## config.mk

```make
export PLATFORM = ihp-sg13g2
export DESIGN_NAME = mips_hazard_sb_flat
export DESIGN_NICKNAME = d
export VERILOG_FILES = /design/src/rtl/mips_pkg.sv /design/src/rtl/mips_hazard_sb_if.sv /design/src/rtl/mips_fwd_sel.sv /design/src/rtl/mips_hazard_sb.sv /design/src/flat_wrapper.sv
export SDC_FILE = /design/constraint.sdc
export NUM_CORES = 1
export LEC_CHECK = 0
export BUFFER_PORTS_ARGS = -buffer_cell sg13g2_buf_2
export CORE_MARGIN = 25
export CORE_UTILIZATION = 55
export CTS_CLUSTER_SIZE = 7
export DETAILED_ROUTE_END_ITERATION = 10
export PLACE_DENSITY = 0.75
export SLEW_MARGIN = 20
export SYNTH_ARGS = -nofsm -noshare
export SYNTH_HDL_FRONTEND = slang
export SYNTH_SLANG_ARGS = --single-unit
```

## constraint.sdc

```tcl
create_clock -name clk -period 2.4 [get_ports clk]
set_clock_uncertainty 0.05 [all_clocks]
set_input_delay 0 -clock clk [delete_from_list [all_inputs] [get_ports clk]]
set_output_delay 0 -clock clk [all_outputs]
set_load 0.03 [all_outputs]
```

## src/rtl/mips_pkg.sv

```systemverilog
`default_nettype none
// ============================================================================
//  Module      : mips_pkg
//  Description : Shared definitions for the MIPS hazard scoreboard:
//                forwarding-select encodings, default latency width and
//                stall-counter width.
//  Revision    : 1.0 - initial release
// ============================================================================
package mips_pkg;

  // Default width of the per-register latency countdown.
  localparam int LATW_DEF    = 3;

  // Width of the saturating stall-cycle counter.
  localparam int STALL_CNT_W = 32;

  // Operand source select for the execute stage.
  typedef enum logic [1:0] {
    FWD_RF = 2'b00,  // register file
    FWD_W  = 2'b01,  // writeback-stage result
    FWD_M  = 2'b10   // memory-stage result
  } fwd_sel_e;

endpackage
`default_nettype wire

```

## src/rtl/mips_hazard_sb_if.sv

```systemverilog
`default_nettype none
// ============================================================================
//  Module      : mips_hazard_sb_if
//  Description : Pipeline-control bundle between the decode/execute stages
//                and the hazard scoreboard.
//                slave  : scoreboard side (decode/E/M/W info in, stall and
//                         forwarding selects out)
//                master : pipeline side
//  Ports       : decode  - rs_d, rt_d, use_rs_d, use_rt_d, dst_d, wr_d,
//                          lat_d, valid_d
//                control - hold, flush_e
//                execute - rs_e, rt_e
//                M / W   - wreg_m, regwrite_m, wreg_w, regwrite_w
//                outputs - stall_d, fwd_a_e, fwd_b_e, stall_cnt
//  Revision    : 1.0 - initial release
// ============================================================================
interface mips_hazard_sb_if #(
  parameter int AW   = 5,
  parameter int LATW = mips_pkg::LATW_DEF
);
  import mips_pkg::*;

  logic [AW-1:0]          rs_d;
  logic [AW-1:0]          rt_d;
  logic                   use_rs_d;
  logic                   use_rt_d;
  logic [AW-1:0]          dst_d;
  logic                   wr_d;
  logic [LATW-1:0]        lat_d;
  logic                   valid_d;
  logic                   hold;
  logic                   flush_e;
  logic [AW-1:0]          rs_e;
  logic [AW-1:0]          rt_e;
  logic [AW-1:0]          wreg_m;
  logic                   regwrite_m;
  logic [AW-1:0]          wreg_w;
  logic                   regwrite_w;
  logic                   stall_d;
  logic [1:0]             fwd_a_e;
  logic [1:0]             fwd_b_e;
  logic [STALL_CNT_W-1:0] stall_cnt;

  modport slave (
    input  rs_d, rt_d, use_rs_d, use_rt_d, dst_d, wr_d, lat_d, valid_d,
    input  hold, flush_e, rs_e, rt_e,
    input  wreg_m, regwrite_m, wreg_w, regwrite_w,
    output stall_d, fwd_a_e, fwd_b_e, stall_cnt
  );

  modport master (
    output rs_d, rt_d, use_rs_d, use_rt_d, dst_d, wr_d, lat_d, valid_d,
    output hold, flush_e, rs_e, rt_e,
    output wreg_m, regwrite_m, wreg_w, regwrite_w,
    input  stall_d, fwd_a_e, fwd_b_e, stall_cnt
  );

endinterface
`default_nettype wire

```

## src/rtl/mips_fwd_sel.sv

```systemverilog
`default_nettype none
// ============================================================================
//  Module      : mips_fwd_sel
//  Description : Forwarding select for one execute-stage source operand.
//                M-stage result wins over W-stage; register 0 never
//                forwards.
//  Ports       : i_rs         - execute-stage source index
//                i_wreg_m     - M-stage destination, i_regwrite_m its enable
//                i_wreg_w     - W-stage destination, i_regwrite_w its enable
//                o_fwd        - operand select (FWD_RF / FWD_W / FWD_M)
//  Revision    : 1.0 - initial release
// ============================================================================
module mips_fwd_sel
  import mips_pkg::*;
#(
  parameter int AW = 5
) (
  input  logic [AW-1:0] i_rs,
  input  logic [AW-1:0] i_wreg_m,
  input  logic          i_regwrite_m,
  input  logic [AW-1:0] i_wreg_w,
  input  logic          i_regwrite_w,
  output logic [1:0]    o_fwd
);

  logic w_hit_m;
  logic w_hit_w;

  assign w_hit_m = i_regwrite_m & (i_wreg_m != '0) & (i_wreg_m == i_rs);
  assign w_hit_w = i_regwrite_w & (i_wreg_w != '0) & (i_wreg_w == i_rs);

  always_comb begin
    o_fwd = FWD_RF;
    if (w_hit_m) begin
      o_fwd = FWD_M;
    end else if (w_hit_w) begin
      o_fwd = FWD_W;
    end
  end

endmodule
`default_nettype wire

```

## src/rtl/mips_hazard_sb.sv

```systemverilog
`default_nettype none
// ============================================================================
//  Module      : mips_hazard_sb
//  Description : Latency scoreboard hazard unit for an in-order MIPS pipe.
//                Each architectural register carries a countdown of cycles
//                until its pending result becomes forwardable; decode stalls
//                on RAW/WAW against busy registers. Also produces E-stage
//                forwarding selects and a saturating stall-cycle counter.
//  Ports       : clk   - clock, rising edge
//                reset - asynchronous, active-low reset
//                bus   - mips_hazard_sb_if.slave pipeline-control bundle
//  Revision    : 1.0 - initial release
// ============================================================================
module mips_hazard_sb
  import mips_pkg::*;
#(
  parameter int NREG = 32,
  parameter int AW   = 5,
  parameter int LATW = LATW_DEF
) (
  input  logic             clk,
  input  logic             reset,
  mips_hazard_sb_if.slave  bus
);

  logic [NREG-1:0]        w_busy;
  logic                   w_stall;
  logic                   w_issue;
  logic                   w_load;
  logic                   w_flush_hit;
  logic                   r_last_vld;
  logic [AW-1:0]          r_last_dst;
  logic [STALL_CNT_W-1:0] r_stall_cnt;

  // Gating with reset keeps stall low while reset is held even though the
  // counts are already clear.
  assign w_stall = reset & bus.valid_d &
                   ((bus.use_rs_d & w_busy[bus.rs_d]) |
                    (bus.use_rt_d & w_busy[bus.rt_d]) |
                    (bus.wr_d     & w_busy[bus.dst_d]));

  assign w_issue = bus.valid_d & ~w_stall & ~bus.hold;

  // Only multi-cycle producers to a real register occupy the scoreboard;
  // ALU-class results are covered by plain forwarding.
  assign w_load  = w_issue & bus.wr_d & (bus.dst_d != '0) & (bus.lat_d != '0);

  // A flush only cancels something if the instruction now in E loaded an
  // entry when it issued last cycle.
  assign w_flush_hit = bus.flush_e & r_last_vld;

  // --------------------------------------------------------------------------
  // Per-register countdowns. Register 0 has no storage and is never busy.
  // Priority within a non-hold cycle: load, flush-clear, decrement.
  // A load cannot collide with the flush target: the flushed register is
  // still busy this cycle, so its WAW check blocks the issue.
  // --------------------------------------------------------------------------
  genvar gi;
  generate
    for (gi = 0; gi < NREG; gi++) begin : g_ent
      if (gi == 0) begin : g_zero
        assign w_busy[gi] = 1'b0;
      end else begin : g_cnt
        localparam logic [AW-1:0] c_idx = AW'(gi);
        logic [LATW-1:0] r_cnt;

        always_ff @(posedge clk or negedge reset) begin
          if (!reset) begin
            r_cnt <= '0;
          end else if (!bus.hold) begin
            if (w_load && (bus.dst_d == c_idx)) begin
              r_cnt <= bus.lat_d;
            end else if (w_flush_hit && (r_last_dst == c_idx)) begin
              r_cnt <= '0;
            end else if (r_cnt != '0) begin
              r_cnt <= r_cnt - LATW'(1);
            end
          end
        end

        assign w_busy[gi] = |r_cnt;
      end
    end
  endgenerate

  // Remember which entry the instruction now entering E loaded, so a flush
  // next cycle can release it. Frozen along with everything else on hold.
  always_ff @(posedge clk or negedge reset) begin
    if (!reset) begin
      r_last_vld <= 1'b0;
      r_last_dst <= '0;
    end else if (!bus.hold) begin
      r_last_vld <= w_load;
      if (w_load) begin
        r_last_dst <= bus.dst_d;
      end
    end
  end

  // Stall cycles are counted whether or not the pipe is held.
  always_ff @(posedge clk or negedge reset) begin
    if (!reset) begin
      r_stall_cnt <= '0;
    end else if (w_stall && (r_stall_cnt != '1)) begin
      r_stall_cnt <= r_stall_cnt + STALL_CNT_W'(1);
    end
  end

  assign bus.stall_d   = w_stall;
  assign bus.stall_cnt = r_stall_cnt;

  mips_fwd_sel #(.AW(AW)) u_fwd_a (
    .i_rs         (bus.rs_e),
    .i_wreg_m     (bus.wreg_m),
    .i_regwrite_m (bus.regwrite_m),
    .i_wreg_w     (bus.wreg_w),
    .i_regwrite_w (bus.regwrite_w),
    .o_fwd        (bus.fwd_a_e)
  );

  mips_fwd_sel #(.AW(AW)) u_fwd_b (
    .i_rs         (bus.rt_e),
    .i_wreg_m     (bus.wreg_m),
    .i_regwrite_m (bus.regwrite_m),
    .i_wreg_w     (bus.wreg_w),
    .i_regwrite_w (bus.regwrite_w),
    .o_fwd        (bus.fwd_b_e)
  );

endmodule
`default_nettype wire

```

## src/flat_wrapper.sv

```systemverilog
// flat-port wrapper written by rule: the top's interface ports become plain ports
module mips_hazard_sb_flat import mips_pkg::*;
#(
  parameter int NREG = 32,
  parameter int AW   = 5,
  parameter int LATW = LATW_DEF
)
  (clk, reset, bus_rs_d, bus_rt_d, bus_use_rs_d, bus_use_rt_d, bus_dst_d, bus_wr_d, bus_lat_d, bus_valid_d, bus_hold, bus_flush_e, bus_rs_e, bus_rt_e, bus_wreg_m, bus_regwrite_m, bus_wreg_w, bus_regwrite_w, bus_stall_d, bus_fwd_a_e, bus_fwd_b_e, bus_stall_cnt);
  mips_hazard_sb_if #(.AW(AW), .LATW(LATW)) bus_i ();
  input  logic clk;
  input  logic reset;
  input wire logic [$bits(bus_i.rs_d)-1:0] bus_rs_d;
  input wire logic [$bits(bus_i.rt_d)-1:0] bus_rt_d;
  input wire logic [$bits(bus_i.use_rs_d)-1:0] bus_use_rs_d;
  input wire logic [$bits(bus_i.use_rt_d)-1:0] bus_use_rt_d;
  input wire logic [$bits(bus_i.dst_d)-1:0] bus_dst_d;
  input wire logic [$bits(bus_i.wr_d)-1:0] bus_wr_d;
  input wire logic [$bits(bus_i.lat_d)-1:0] bus_lat_d;
  input wire logic [$bits(bus_i.valid_d)-1:0] bus_valid_d;
  input wire logic [$bits(bus_i.hold)-1:0] bus_hold;
  input wire logic [$bits(bus_i.flush_e)-1:0] bus_flush_e;
  input wire logic [$bits(bus_i.rs_e)-1:0] bus_rs_e;
  input wire logic [$bits(bus_i.rt_e)-1:0] bus_rt_e;
  input wire logic [$bits(bus_i.wreg_m)-1:0] bus_wreg_m;
  input wire logic [$bits(bus_i.regwrite_m)-1:0] bus_regwrite_m;
  input wire logic [$bits(bus_i.wreg_w)-1:0] bus_wreg_w;
  input wire logic [$bits(bus_i.regwrite_w)-1:0] bus_regwrite_w;
  output wire logic [$bits(bus_i.stall_d)-1:0] bus_stall_d;
  output wire logic [$bits(bus_i.fwd_a_e)-1:0] bus_fwd_a_e;
  output wire logic [$bits(bus_i.fwd_b_e)-1:0] bus_fwd_b_e;
  output wire logic [$bits(bus_i.stall_cnt)-1:0] bus_stall_cnt;
  assign bus_i.rs_d = bus_rs_d;
  assign bus_i.rt_d = bus_rt_d;
  assign bus_i.use_rs_d = bus_use_rs_d;
  assign bus_i.use_rt_d = bus_use_rt_d;
  assign bus_i.dst_d = bus_dst_d;
  assign bus_i.wr_d = bus_wr_d;
  assign bus_i.lat_d = bus_lat_d;
  assign bus_i.valid_d = bus_valid_d;
  assign bus_i.hold = bus_hold;
  assign bus_i.flush_e = bus_flush_e;
  assign bus_i.rs_e = bus_rs_e;
  assign bus_i.rt_e = bus_rt_e;
  assign bus_i.wreg_m = bus_wreg_m;
  assign bus_i.regwrite_m = bus_regwrite_m;
  assign bus_i.wreg_w = bus_wreg_w;
  assign bus_i.regwrite_w = bus_regwrite_w;
  assign bus_stall_d = bus_i.stall_d;
  assign bus_fwd_a_e = bus_i.fwd_a_e;
  assign bus_fwd_b_e = bus_i.fwd_b_e;
  assign bus_stall_cnt = bus_i.stall_cnt;
  mips_hazard_sb #(.NREG(NREG), .AW(AW), .LATW(LATW)) u_core (.clk(clk), .reset(reset), .bus(bus_i));
endmodule
```

==> run metrics, run 1 <==
CTS Buffer Depth=3; Peak VDD IR=about 17 mV; Max-Cap Viols=0; Metal3 WL=19200 µm; Final Max Tran Viols=0; Reg clk slew, reported paths=20 ps; Top FF cell, synth=dfrbpq_1; global-route wire length before repair=about 64000 µm; DRT iter0 DRCs=906; Rel. slew slack=79.0%; total power draw=slightly below 10 mW; Non-Filler Instances=between 1000 and 1500; Synth Cell Area=approximately 18000 µm²; Metal4 Routed Length=~3000 µm; Reg-to-Reg End=u_core.g_ent[16].g_cnt.r_cnt[1]; detailed placement HPWL=32300 µm; die area=between 50000 and 60000 µm²; CTS tree=built; cell count after synthesis=around 1300; largest net degree at the start of global routing=17; share of post-route cells with drive strength above 1=roughly 12%; initial antenna violation count=0; Worst-Skew Late Latency=roughly 370 ps; Syn Nets=between 1000 and 1500; Synth Area per Inst=14.1 µm²; DRC=0; vias=10225; Hold/Removal Path Class=input port to register; clk root buf=buf_8; fmax=441 MHz; Yosys cell types=33; max-fanout violation count=1; Nets=~1500; synthesized flop and latch total=131; commonest non-fill, non-tap cells in the layout=buf_1 (149), dfrbpq_1 (131), nand3_1 (128), nand2_1 (124), nor2_1 (110); CP endpoint kind=output port; Row Count=47; CP startpoint kind=register; Port-buffer cells=84; hold slack=63.2 ps; # setup viols final=0; crit share post-route=94.4%; ANT nets after route=0; I/O Pins=85; status=finished with violations; Core Area=~32000 µm²; Die Y=about 230 µm; failing checks=fanout limit; R2R setup slack=roughly 220 ps; TritonRoute pass-1 iters=7; global route total overflow=0; yosys warns=1; Leak=844 nW; worst setup path startpoint=u_core.g_ent[3].g_cnt.r_cnt[1]; n_diodes=0; Inserted Clock Buffers=49; Critical Path AT=about 2200 ps; FF-to-FF Start=u_core.g_ent[3].g_cnt.r_cnt[1]; area grow syn2layout=14.1%; Avg WL per Cell=29.5 µm; Critical Path RT=roughly 2400 ps; die width=around 230 µm; final-report hold violation count=0; Routed WL=41900 µm; GR Util All Layers=10.5%; Initial Utilization=between 50 and 60%; Seq/Total Area, Yosys=a little over a third; Well Taps=0; Hold Crit Depth=6; htree depth=5; fin crit period=~2300 ps; Sink Count=roughly 130; vias in the first global route=approximately 9500; DP Cell Count=roughly 1400; WL Metal2=19700 µm; worst hold path startpoint=bus_wr_d; via-per-instance ratio=~7.2; PD cells=about 480 nW/µm²; R2R depth=11; worst slew pin tran=between 500 and 600 ps; Crit Path Class=register to output port; GP Congestion=approximately 0.56; Crit Path Max Fanout=8; worst hold endpoint=u_core.r_last_dst[4]; commonest non-fill, non-tap cell in the layout=buf_1; setup_tns=0 ps
synthesized netlist by cell type (all sizes together) (8+ instances only):
| library cell | number | area [µm²] |
|---|---|---|
| nand3 | 128 | 1160 |
| dfrbpq | 131 | 6420 |
| buf | 135 | 1200 |
| mux4 | 13 | 495 |
| xor2 | 14 | 203 |
| nor3 | 44 | 588 |
| mux2 | 26 | 472 |
| a22oi | 10 | 108 |
| nor2 | 111 | 809 |
| a21o | 31 | 394 |
| nand2b | 16 | 145 |
| nor4 | 82 | 914 |
| xnor2 | 37 | 537 |
| a221oi | 8 | 116 |
| inv | 49 | 272 |
| nor2b | 17 | 154 |
| nand4 | 91 | 991 |
| a21oi | 42 | 381 |
| and2 | 25 | 227 |
| o21ai | 92 | 835 |
| nand2 | 124 | 900 |
critical path: stages, from the launching register on:
cell	delay [ps]
dfrbpq_1	200
nor3_2	220
a21oi_1	140
a221oi_1	190
nand4_1	190
and4_1	180
nor3_2	190
inv_4	80
buf_1	160
buf_1	160
buf_2	140
layer usage:
metal / vias to the layer above / track usage (%) / part of all wire, %
Metal2: 4777 / 25.3 / 47
Metal1: 4920 / - / -
Metal5: - / 0 / 0.18
Metal4: 23 / 0.514 / 7.1
Metal3: 505 / 17.1 / 46
cell type report:
cell class,instances,area (µm²)
clock buffer,49,1500
clock inverter,3,16.3
fill,1640,11600
inverter,49,272
multi-input combinational,939,9810
sequential,131,6420
timing repair buffer,253,2130
state kept, by name, summed over array words and instances (netlist names):
signal	flops
u_core.g_ent.g_cnt.r_cnt	93
u_core.bus.stall_cnt	32
u_core.r_last_dst	5
u_core.r_last_vld	1
report_power, final:
part	switching, mW	internal [mW]
Clock	0.845	1.98
Combinational	1.26	1.01
Sequential	0.643	4.00
logic make-up after synthesis:
logic type                synth area share, %
and+or+nand+nor                          35.3
buffers and inverters                    8.31
AOI/OAI and AO/OA                        10.4
DFF                                      36.3
xor gates and xnor gates                 4.19
muxes                                    5.47
worst max-delay path by stage:
stage | endpoint | slack [ps] | depth (start not counted)
3_3_place_gp | u_core.g_ent[13].g_cnt.r_cnt[1] | 260 | 10
2_1_floorplan | u_core.bus.stall_cnt[7] | 640 | 10
5_1_grt | bus_stall_d | -10 | 10
4_1_cts | bus_stall_d | 20 | 10
3_5_place_dp | u_core.g_ent[1].g_cnt.r_cnt[2] | 230 | 10
6_report | bus_stall_d | 130 | 10
timing repair:
item | in CTS | in global routing
gates resized for setup | 0 | 4
hold buffers | 10 | 0
setup endpoints to repair | 0 | 1
setup buffers | 0 | 10
endpoints found under the hold margin | 20 | 0
metrics by stage:
step / util (%) / instance area [µm²] / setup slack (ps)
after detailed placement: 57.8 / 18300 / 232
after global placement: 57.8 / 18300 / 263
after global routing: 63.5 / 20200 / -14.8
after CTS: 63.1 / 20000 / 22.1
after floorplan: - / 17700 / 645
final: 63.5 / 20200 / 134
Power figures use the tool's default switching activity.
==> run 2: changes to the inputs <==
--- a/config.mk
+++ b/config.mk
@@ -5,12 +5,11 @@
 export SDC_FILE = /design/constraint.sdc
 export NUM_CORES = 1
 export LEC_CHECK = 0
-export BUFFER_PORTS_ARGS = -buffer_cell sg13g2_buf_2
+export BUFFER_PORTS_ARGS = -buffer_cell sg13g2_buf_1
 export CORE_MARGIN = 25
-export CORE_UTILIZATION = 55
+export CORE_UTILIZATION = 41
 export CTS_CLUSTER_SIZE = 7
 export DETAILED_ROUTE_END_ITERATION = 10
-export PLACE_DENSITY = 0.75
 export SLEW_MARGIN = 20
 export SYNTH_ARGS = -nofsm -noshare
 export SYNTH_HDL_FRONTEND = slang
==> run 2 against run 1 <==
  * The run still ends with fanout limit unresolved
  * Critical path depth up 2
  * Routed wire length is 4.4% higher
  * Setup slack improved by 26 ps
  * Critical path type is now input port to register
==> run metrics, run 2 (same netlist as run 1, synthesis figures left out) <==
Crit Path Class=input port to register; Worst-Skew Late Latency=between 300 and 400 ps; status=finished with violations; worst slew pin tran=between 500 and 600 ps; n_diodes=0; via-per-instance ratio=about 7.0; area taken by multi-input logic gates=slightly below 10000 µm²; largest net degree at the start of global routing=17; Critical Path AT=2440 ps; Most flops, register=u_core.g_ent.g_cnt.r_cnt; critical path's most frequent cell=buf_1; CP peak stage delay=between 300 and 400 ps; Avg WL per Cell=30.9 µm; fmax=about 450 MHz; GR Util All Layers=between 8 and 9%; Peak VDD IR=roughly 12 mV; area grow syn2layout=12.7%; RSZ-0062 raised after global routing=false; Max-Cap Viols=0; setup ws final=160 ps; ANT nets after route=0; setup_tns=0 ps; final-report hold violation count=0; die area=roughly 66000 µm²; I/O Pins=85; initial antenna violation count=0; Nets=1464; WL Metal2=about 20000 µm; Sink Count=~130; Die Y=258 µm; share of post-route cells with drive strength above 1=between 6 and 7%; Port-buffer cells=84; CP endpoint kind=register; Metal3 GRT Util=14.8%; GP Congestion=0.623; htree depth=5; Rel. slew slack=between 70% and 80%; DRT iter0 DRCs=approximately 700; Well Taps=0; TritonRoute pass-1 iters=5; commonest non-fill, non-tap cells in the layout=buf_1 (228), dfrbpq_1 (131), nand3_1 (128), nand2_1 (124), nor2_1 (110); Slowest-stage cell, CP=dlygate4sd3_1; Final Max Tran Viols=0; placed cell area=about 18000 µm²; die width=roughly 260 µm; global-route wire length before repair=roughly 67000 µm; DRC=0; critical path cell sequence=dlygate4sd3_1 > buf_1 > buf_1 > nor2b_1 > buf_1 > nand3_1 > and4_1 > nor3_2 > buf_1 > buf_1 > nand4_1 > a21o_1; Reg clk slew, reported paths=30 ps; max reg flops=between 90 and 100; design area=around 20000 µm²; FF/Latch Area=about 6400 µm²; GRT Max-Usage Layer=Metal2; Leak=around 1500 nW; Crit Path Max Fanout=8; Inserted Clock Buffers=between 40 and 50; Hold/Removal Path Class=input port to register; Metal4 Routed Length=around 2400 µm; Hold Crit Depth=5; Routed WL=approximately 44000 µm; Critical Path RT=approximately 2600 ps; Row Count=54; global route total overflow=0; R2R depth=10; # setup viols final=0; Global Route Metal4 Usage=less than 1%; PD cells=490 nW/µm²; CTS Buffer Depth=3; GR Util Metal2=approximately a fifth; Metal3 WL=20800 µm; vias in the first global route=~9800; detailed placement HPWL=roughly 34000 µm; fill count=~2500; Core Area=approximately 42000 µm²; CTS tree=built; CP startpoint kind=input port; max-fanout violation count=1; vias=about 10000; failing checks=fanout limit; fin crit period=approximately 2200 ps; Initial Utilization=between 40% and 50%; clk root buf=buf_8; Setup WS pre-CTS=between 150 and 200 ps; commonest non-fill, non-tap cell in the layout=buf_1; crit share post-route=between 90% and 100%
==> run 2: area by class of cell <==
class,instances,share of cell area [%]
inverters,49,1.37
clock inverters,3,0.0820
clock buffers,49,7.56
flip-flops and latches,131,32.2
multi-input cells,939,49.2
repair buffers,246,9.55
==> run 2: final timing paths <==
kind | from | to | slack, ps
max in group asynchronous | reset | u_core.g_ent[7].g_cnt.r_cnt[0] | 1010
max | bus_dst_d[2] | u_core.g_ent[1].g_cnt.r_cnt[0] | 160
min | bus_rs_d[4] | u_core.g_ent[24].g_cnt.r_cnt[0] | 120
min in group asynchronous | reset | u_core.g_ent[24].g_cnt.r_cnt[1] | 220
max reg2reg | u_core.g_ent[9].g_cnt.r_cnt[0] | u_core.g_ent[1].g_cnt.r_cnt[0] | 170
min reg2reg | u_core.bus.stall_cnt[19] | u_core.bus.stall_cnt[19] | 240
==> run 2: layer usage <==
metal	vias to the layer above	part of all wire [%]
Metal4	16	5.4
Metal5	-	0.30
Metal2	4663	47
Metal1	4904	-
Metal3	381	48
==> run 2: per-stage QoR <==
stage | power [mW] | util [%] | hold WS (ps) | instances
finish | 9.75 | 47.1 | 115 | 1417
global placement | 6.73 | 43.1 | 183 | 1354
floorplan | 6.23 | - | 47.0 | 1254
CTS | 9.68 | 47.0 | 82.9 | 1413
detailed placement | 6.81 | 43.1 | 182 | 1354
global route | 10.2 | 47.1 | 104 | 1417
==> run 2: report_power, final <==
| part | internal [mW] | switching (mW) | total [mW] |
|---|---|---|---|
| clock | 1.98 | 0.884 | 2.86 |
| combinational | 0.980 | 1.29 | 2.27 |
| sequential | 3.99 | 0.620 | 4.62 |
==> run 2: critical path, delay by kind of cell <==
kind | cells | cell delay (ps)
simple gates | 5 | 860
compound gates | 1 | 150
buf+inv | 6 | 1410
==> run 2: timing repair <==
action	in CTS	in global routing
setup endpoints to repair	0	7
hold endpoints to repair	10	0
setup buffers	0	4
gates resized for setup	0	1
hold buffers	7	0
==> run 3: changes to the inputs <==
--- a/config.mk
+++ b/config.mk
@@ -10,6 +10,7 @@
 export CORE_UTILIZATION = 41
 export CTS_CLUSTER_SIZE = 7
 export DETAILED_ROUTE_END_ITERATION = 10
+export RECOVER_POWER = 100
 export SLEW_MARGIN = 20
 export SYNTH_ARGS = -nofsm -noshare
 export SYNTH_HDL_FRONTEND = slang
==> run 3 against run 2 <==
  * Register-to-register slack worse by 20 ps
  * Via count down 0.42%
  * Final cell count unchanged
  * First-iteration DRC count up 13%
  * Core utilization down 0.060 points
  * Critical path type is now register to register
  * Largest cell class unchanged
  * Highest routed layer unchanged
  * The flow still finishes with violations (fanout limit)
  * Sequential share of layout area about the same
==> run metrics, run 3 (same netlist as run 1, synthesis figures left out) <==
critical path's most frequent cell=buf_1; CP top delay family=simple AND/OR/NAND/NOR gates; via-per-instance ratio=about 7.0; Leak=about 1500 nW; CP endpoint kind=register; Peak VDD IR=about 12 mV; commonest non-fill, non-tap cell in the layout=buf_1; clk root buf=buf_8; setup_tns=0 ps; detailed placement HPWL=34000 µm; htree depth=5; Slowest-stage cell, CP=nor4_1; Max-Cap Viols=0; Nets=~1500; I/O Pins=85; status=finished with violations; placed cell area=about 18000 µm²; worst slew pin tran=524 ps; Sink Count=about 130; crit share post-route=a little over nine tenths; n_diodes=0; initial antenna violation count=0; max reg flops=93; Final Max Tran Viols=0; fin crit period=2250 ps; RSZ-0062 raised after global routing=false; Well Taps=0; Row Count=54; GP Congestion=0.623; Hold/Removal Path Class=input port to register; Worst-Skew Late Latency=between 300 and 400 ps; final-report hold violation count=0; # setup viols final=0; WL Metal2=around 20000 µm; Crit Path Max Fanout=8; share of post-route cells with drive strength above 1=6.07%; TritonRoute pass-1 iters=5; Critical Path AT=~2400 ps; fill count=approximately 2500; Buf+Inv Stages, Crit Path=2; vias=approximately 10000; global-route wire length before repair=about 67000 µm; failing checks=fanout limit; Inserted Clock Buffers=49; Die Y=258 µm; Metal4 Routed Length=2320 µm; fmax=between 400 and 500 MHz; global route total overflow=0; PD cells=roughly 490 nW/µm²; Metal3 WL=20900 µm; max-fanout violation count=1; CTS tree=built; CP peak stage delay=280 ps; CTS Buffer Depth=3; DRC=0; Port-buffer cells=between 80 and 90; die area=between 60000 and 70000 µm²; CP startpoint kind=register; critical path cell sequence=nor3_2 > a22oi_1 > mux4_1 > a221oi_1 > a21oi_1 > nor4_1 > buf_1 > buf_1 > nand4_1 > nand3_1; Routed WL=about 44000 µm; Core Area=approximately 42000 µm²; Crit Path Class=register to register; Initial Utilization=about two fifths; Most flops, register=u_core.g_ent.g_cnt.r_cnt; area grow syn2layout=12.5%; ANT nets after route=0; design area=19900 µm²; Avg WL per Cell=roughly 31 µm; Reg clk slew, reported paths=~30 ps; largest net degree at the start of global routing=17; DRT iter0 DRCs=slightly below 800; vias in the first global route=between 9000 and 10000; commonest non-fill, non-tap cells in the layout=buf_1 (231), dfrbpq_1 (131), nand3_1 (128), nand2_1 (124), nor2_1 (111); Rel. slew slack=79.1%; GR Util All Layers=between 8 and 9%; Critical Path RT=between 2000 and 3000 ps; die width=258 µm
run 3: cell types whose count changed in the layout (fill, tap and decap cells not counted):
cell	delta
nor2_2	-1
nor4_2	-1
buf_2	-2
nor4_1	+1
buf_4	-1
nor2_1	+1
buf_1	+3
run 3: cell type report:
class,instances,area [µm²],share of cell area [%]
multi-input cells,939,9780,49.2
clock inverters,3,16.3,0.0822
clock buffers,49,1500,7.57
repair buffers,246,1890,9.50
flip-flops and latches,131,6420,32.3
inverters,49,272,1.37
run 3: metal layers:
metal | part of all wire (%) | GRT usage (%)
Metal2 | 47 | 20.3
Metal3 | 48 | 14.8
Metal4 | 5.3 | 0.375
Metal5 | 0.16 | 0
run 3: metrics by stage:
step | power, mW | utilization, % | cells | setup slack [ps] | hold slack [ps]
finish | 9.74 | 47.1 | 1417 | 151 | 124
global route | 10.2 | 47.1 | 1417 | 7.77 | 104
CTS | 9.68 | 47.0 | 1413 | 163 | 82.9
detailed placement | 6.81 | 43.1 | 1354 | 178 | 182
global placement | 6.73 | 43.1 | 1354 | 217 | 183
floorplan | 6.23 | - | 1254 | 645 | 47.0
run 3: path summary, 6_finish.rpt:
path / slack (ps) / from / depth (start not counted) / endpoint
worst max-delay path: 150 / u_core.g_ent[27].g_cnt.r_cnt[0] / 10 / u_core.g_ent[17].g_cnt.r_cnt[2]
worst min-delay path: 120 / bus_dst_d[0] / 3 / u_core.r_last_dst[0]
worst max register to register: 150 / u_core.g_ent[27].g_cnt.r_cnt[0] / 10 / u_core.g_ent[17].g_cnt.r_cnt[2]
worst min register to register: 240 / u_core.bus.stall_cnt[19] / 1 / u_core.bus.stall_cnt[19]
max in group asynchronous: 870 / reset / 6 / u_core.g_ent[7].g_cnt.r_cnt[0]
min in group asynchronous: 260 / reset / 2 / u_core.g_ent[2].g_cnt.r_cnt[2]
run 3: where the power goes:
| part | total [mW] | internal, mW | switching [mW] |
|---|---|---|---|
| Combinational | 2.26 | 0.976 | 1.29 |
| Sequential | 4.62 | 3.99 | 0.621 |
| Clock | 2.86 | 1.98 | 0.885 |
| Total | 9.74 | 6.95 | 2.79 |
run 3: repair_timing:
item | 4_1_cts | 5_1_grt
gates resized for setup | 0 | 1
hold buffers | 7 | 0
setup endpoints to repair | 0 | 7
setup buffers | 0 | 4
endpoints found under the hold margin | 10 | 0
run 3: tightest hold or removal path: stages:
cell and delay [ps]:
buf_1 190, buf_1 180, mux2_1 130
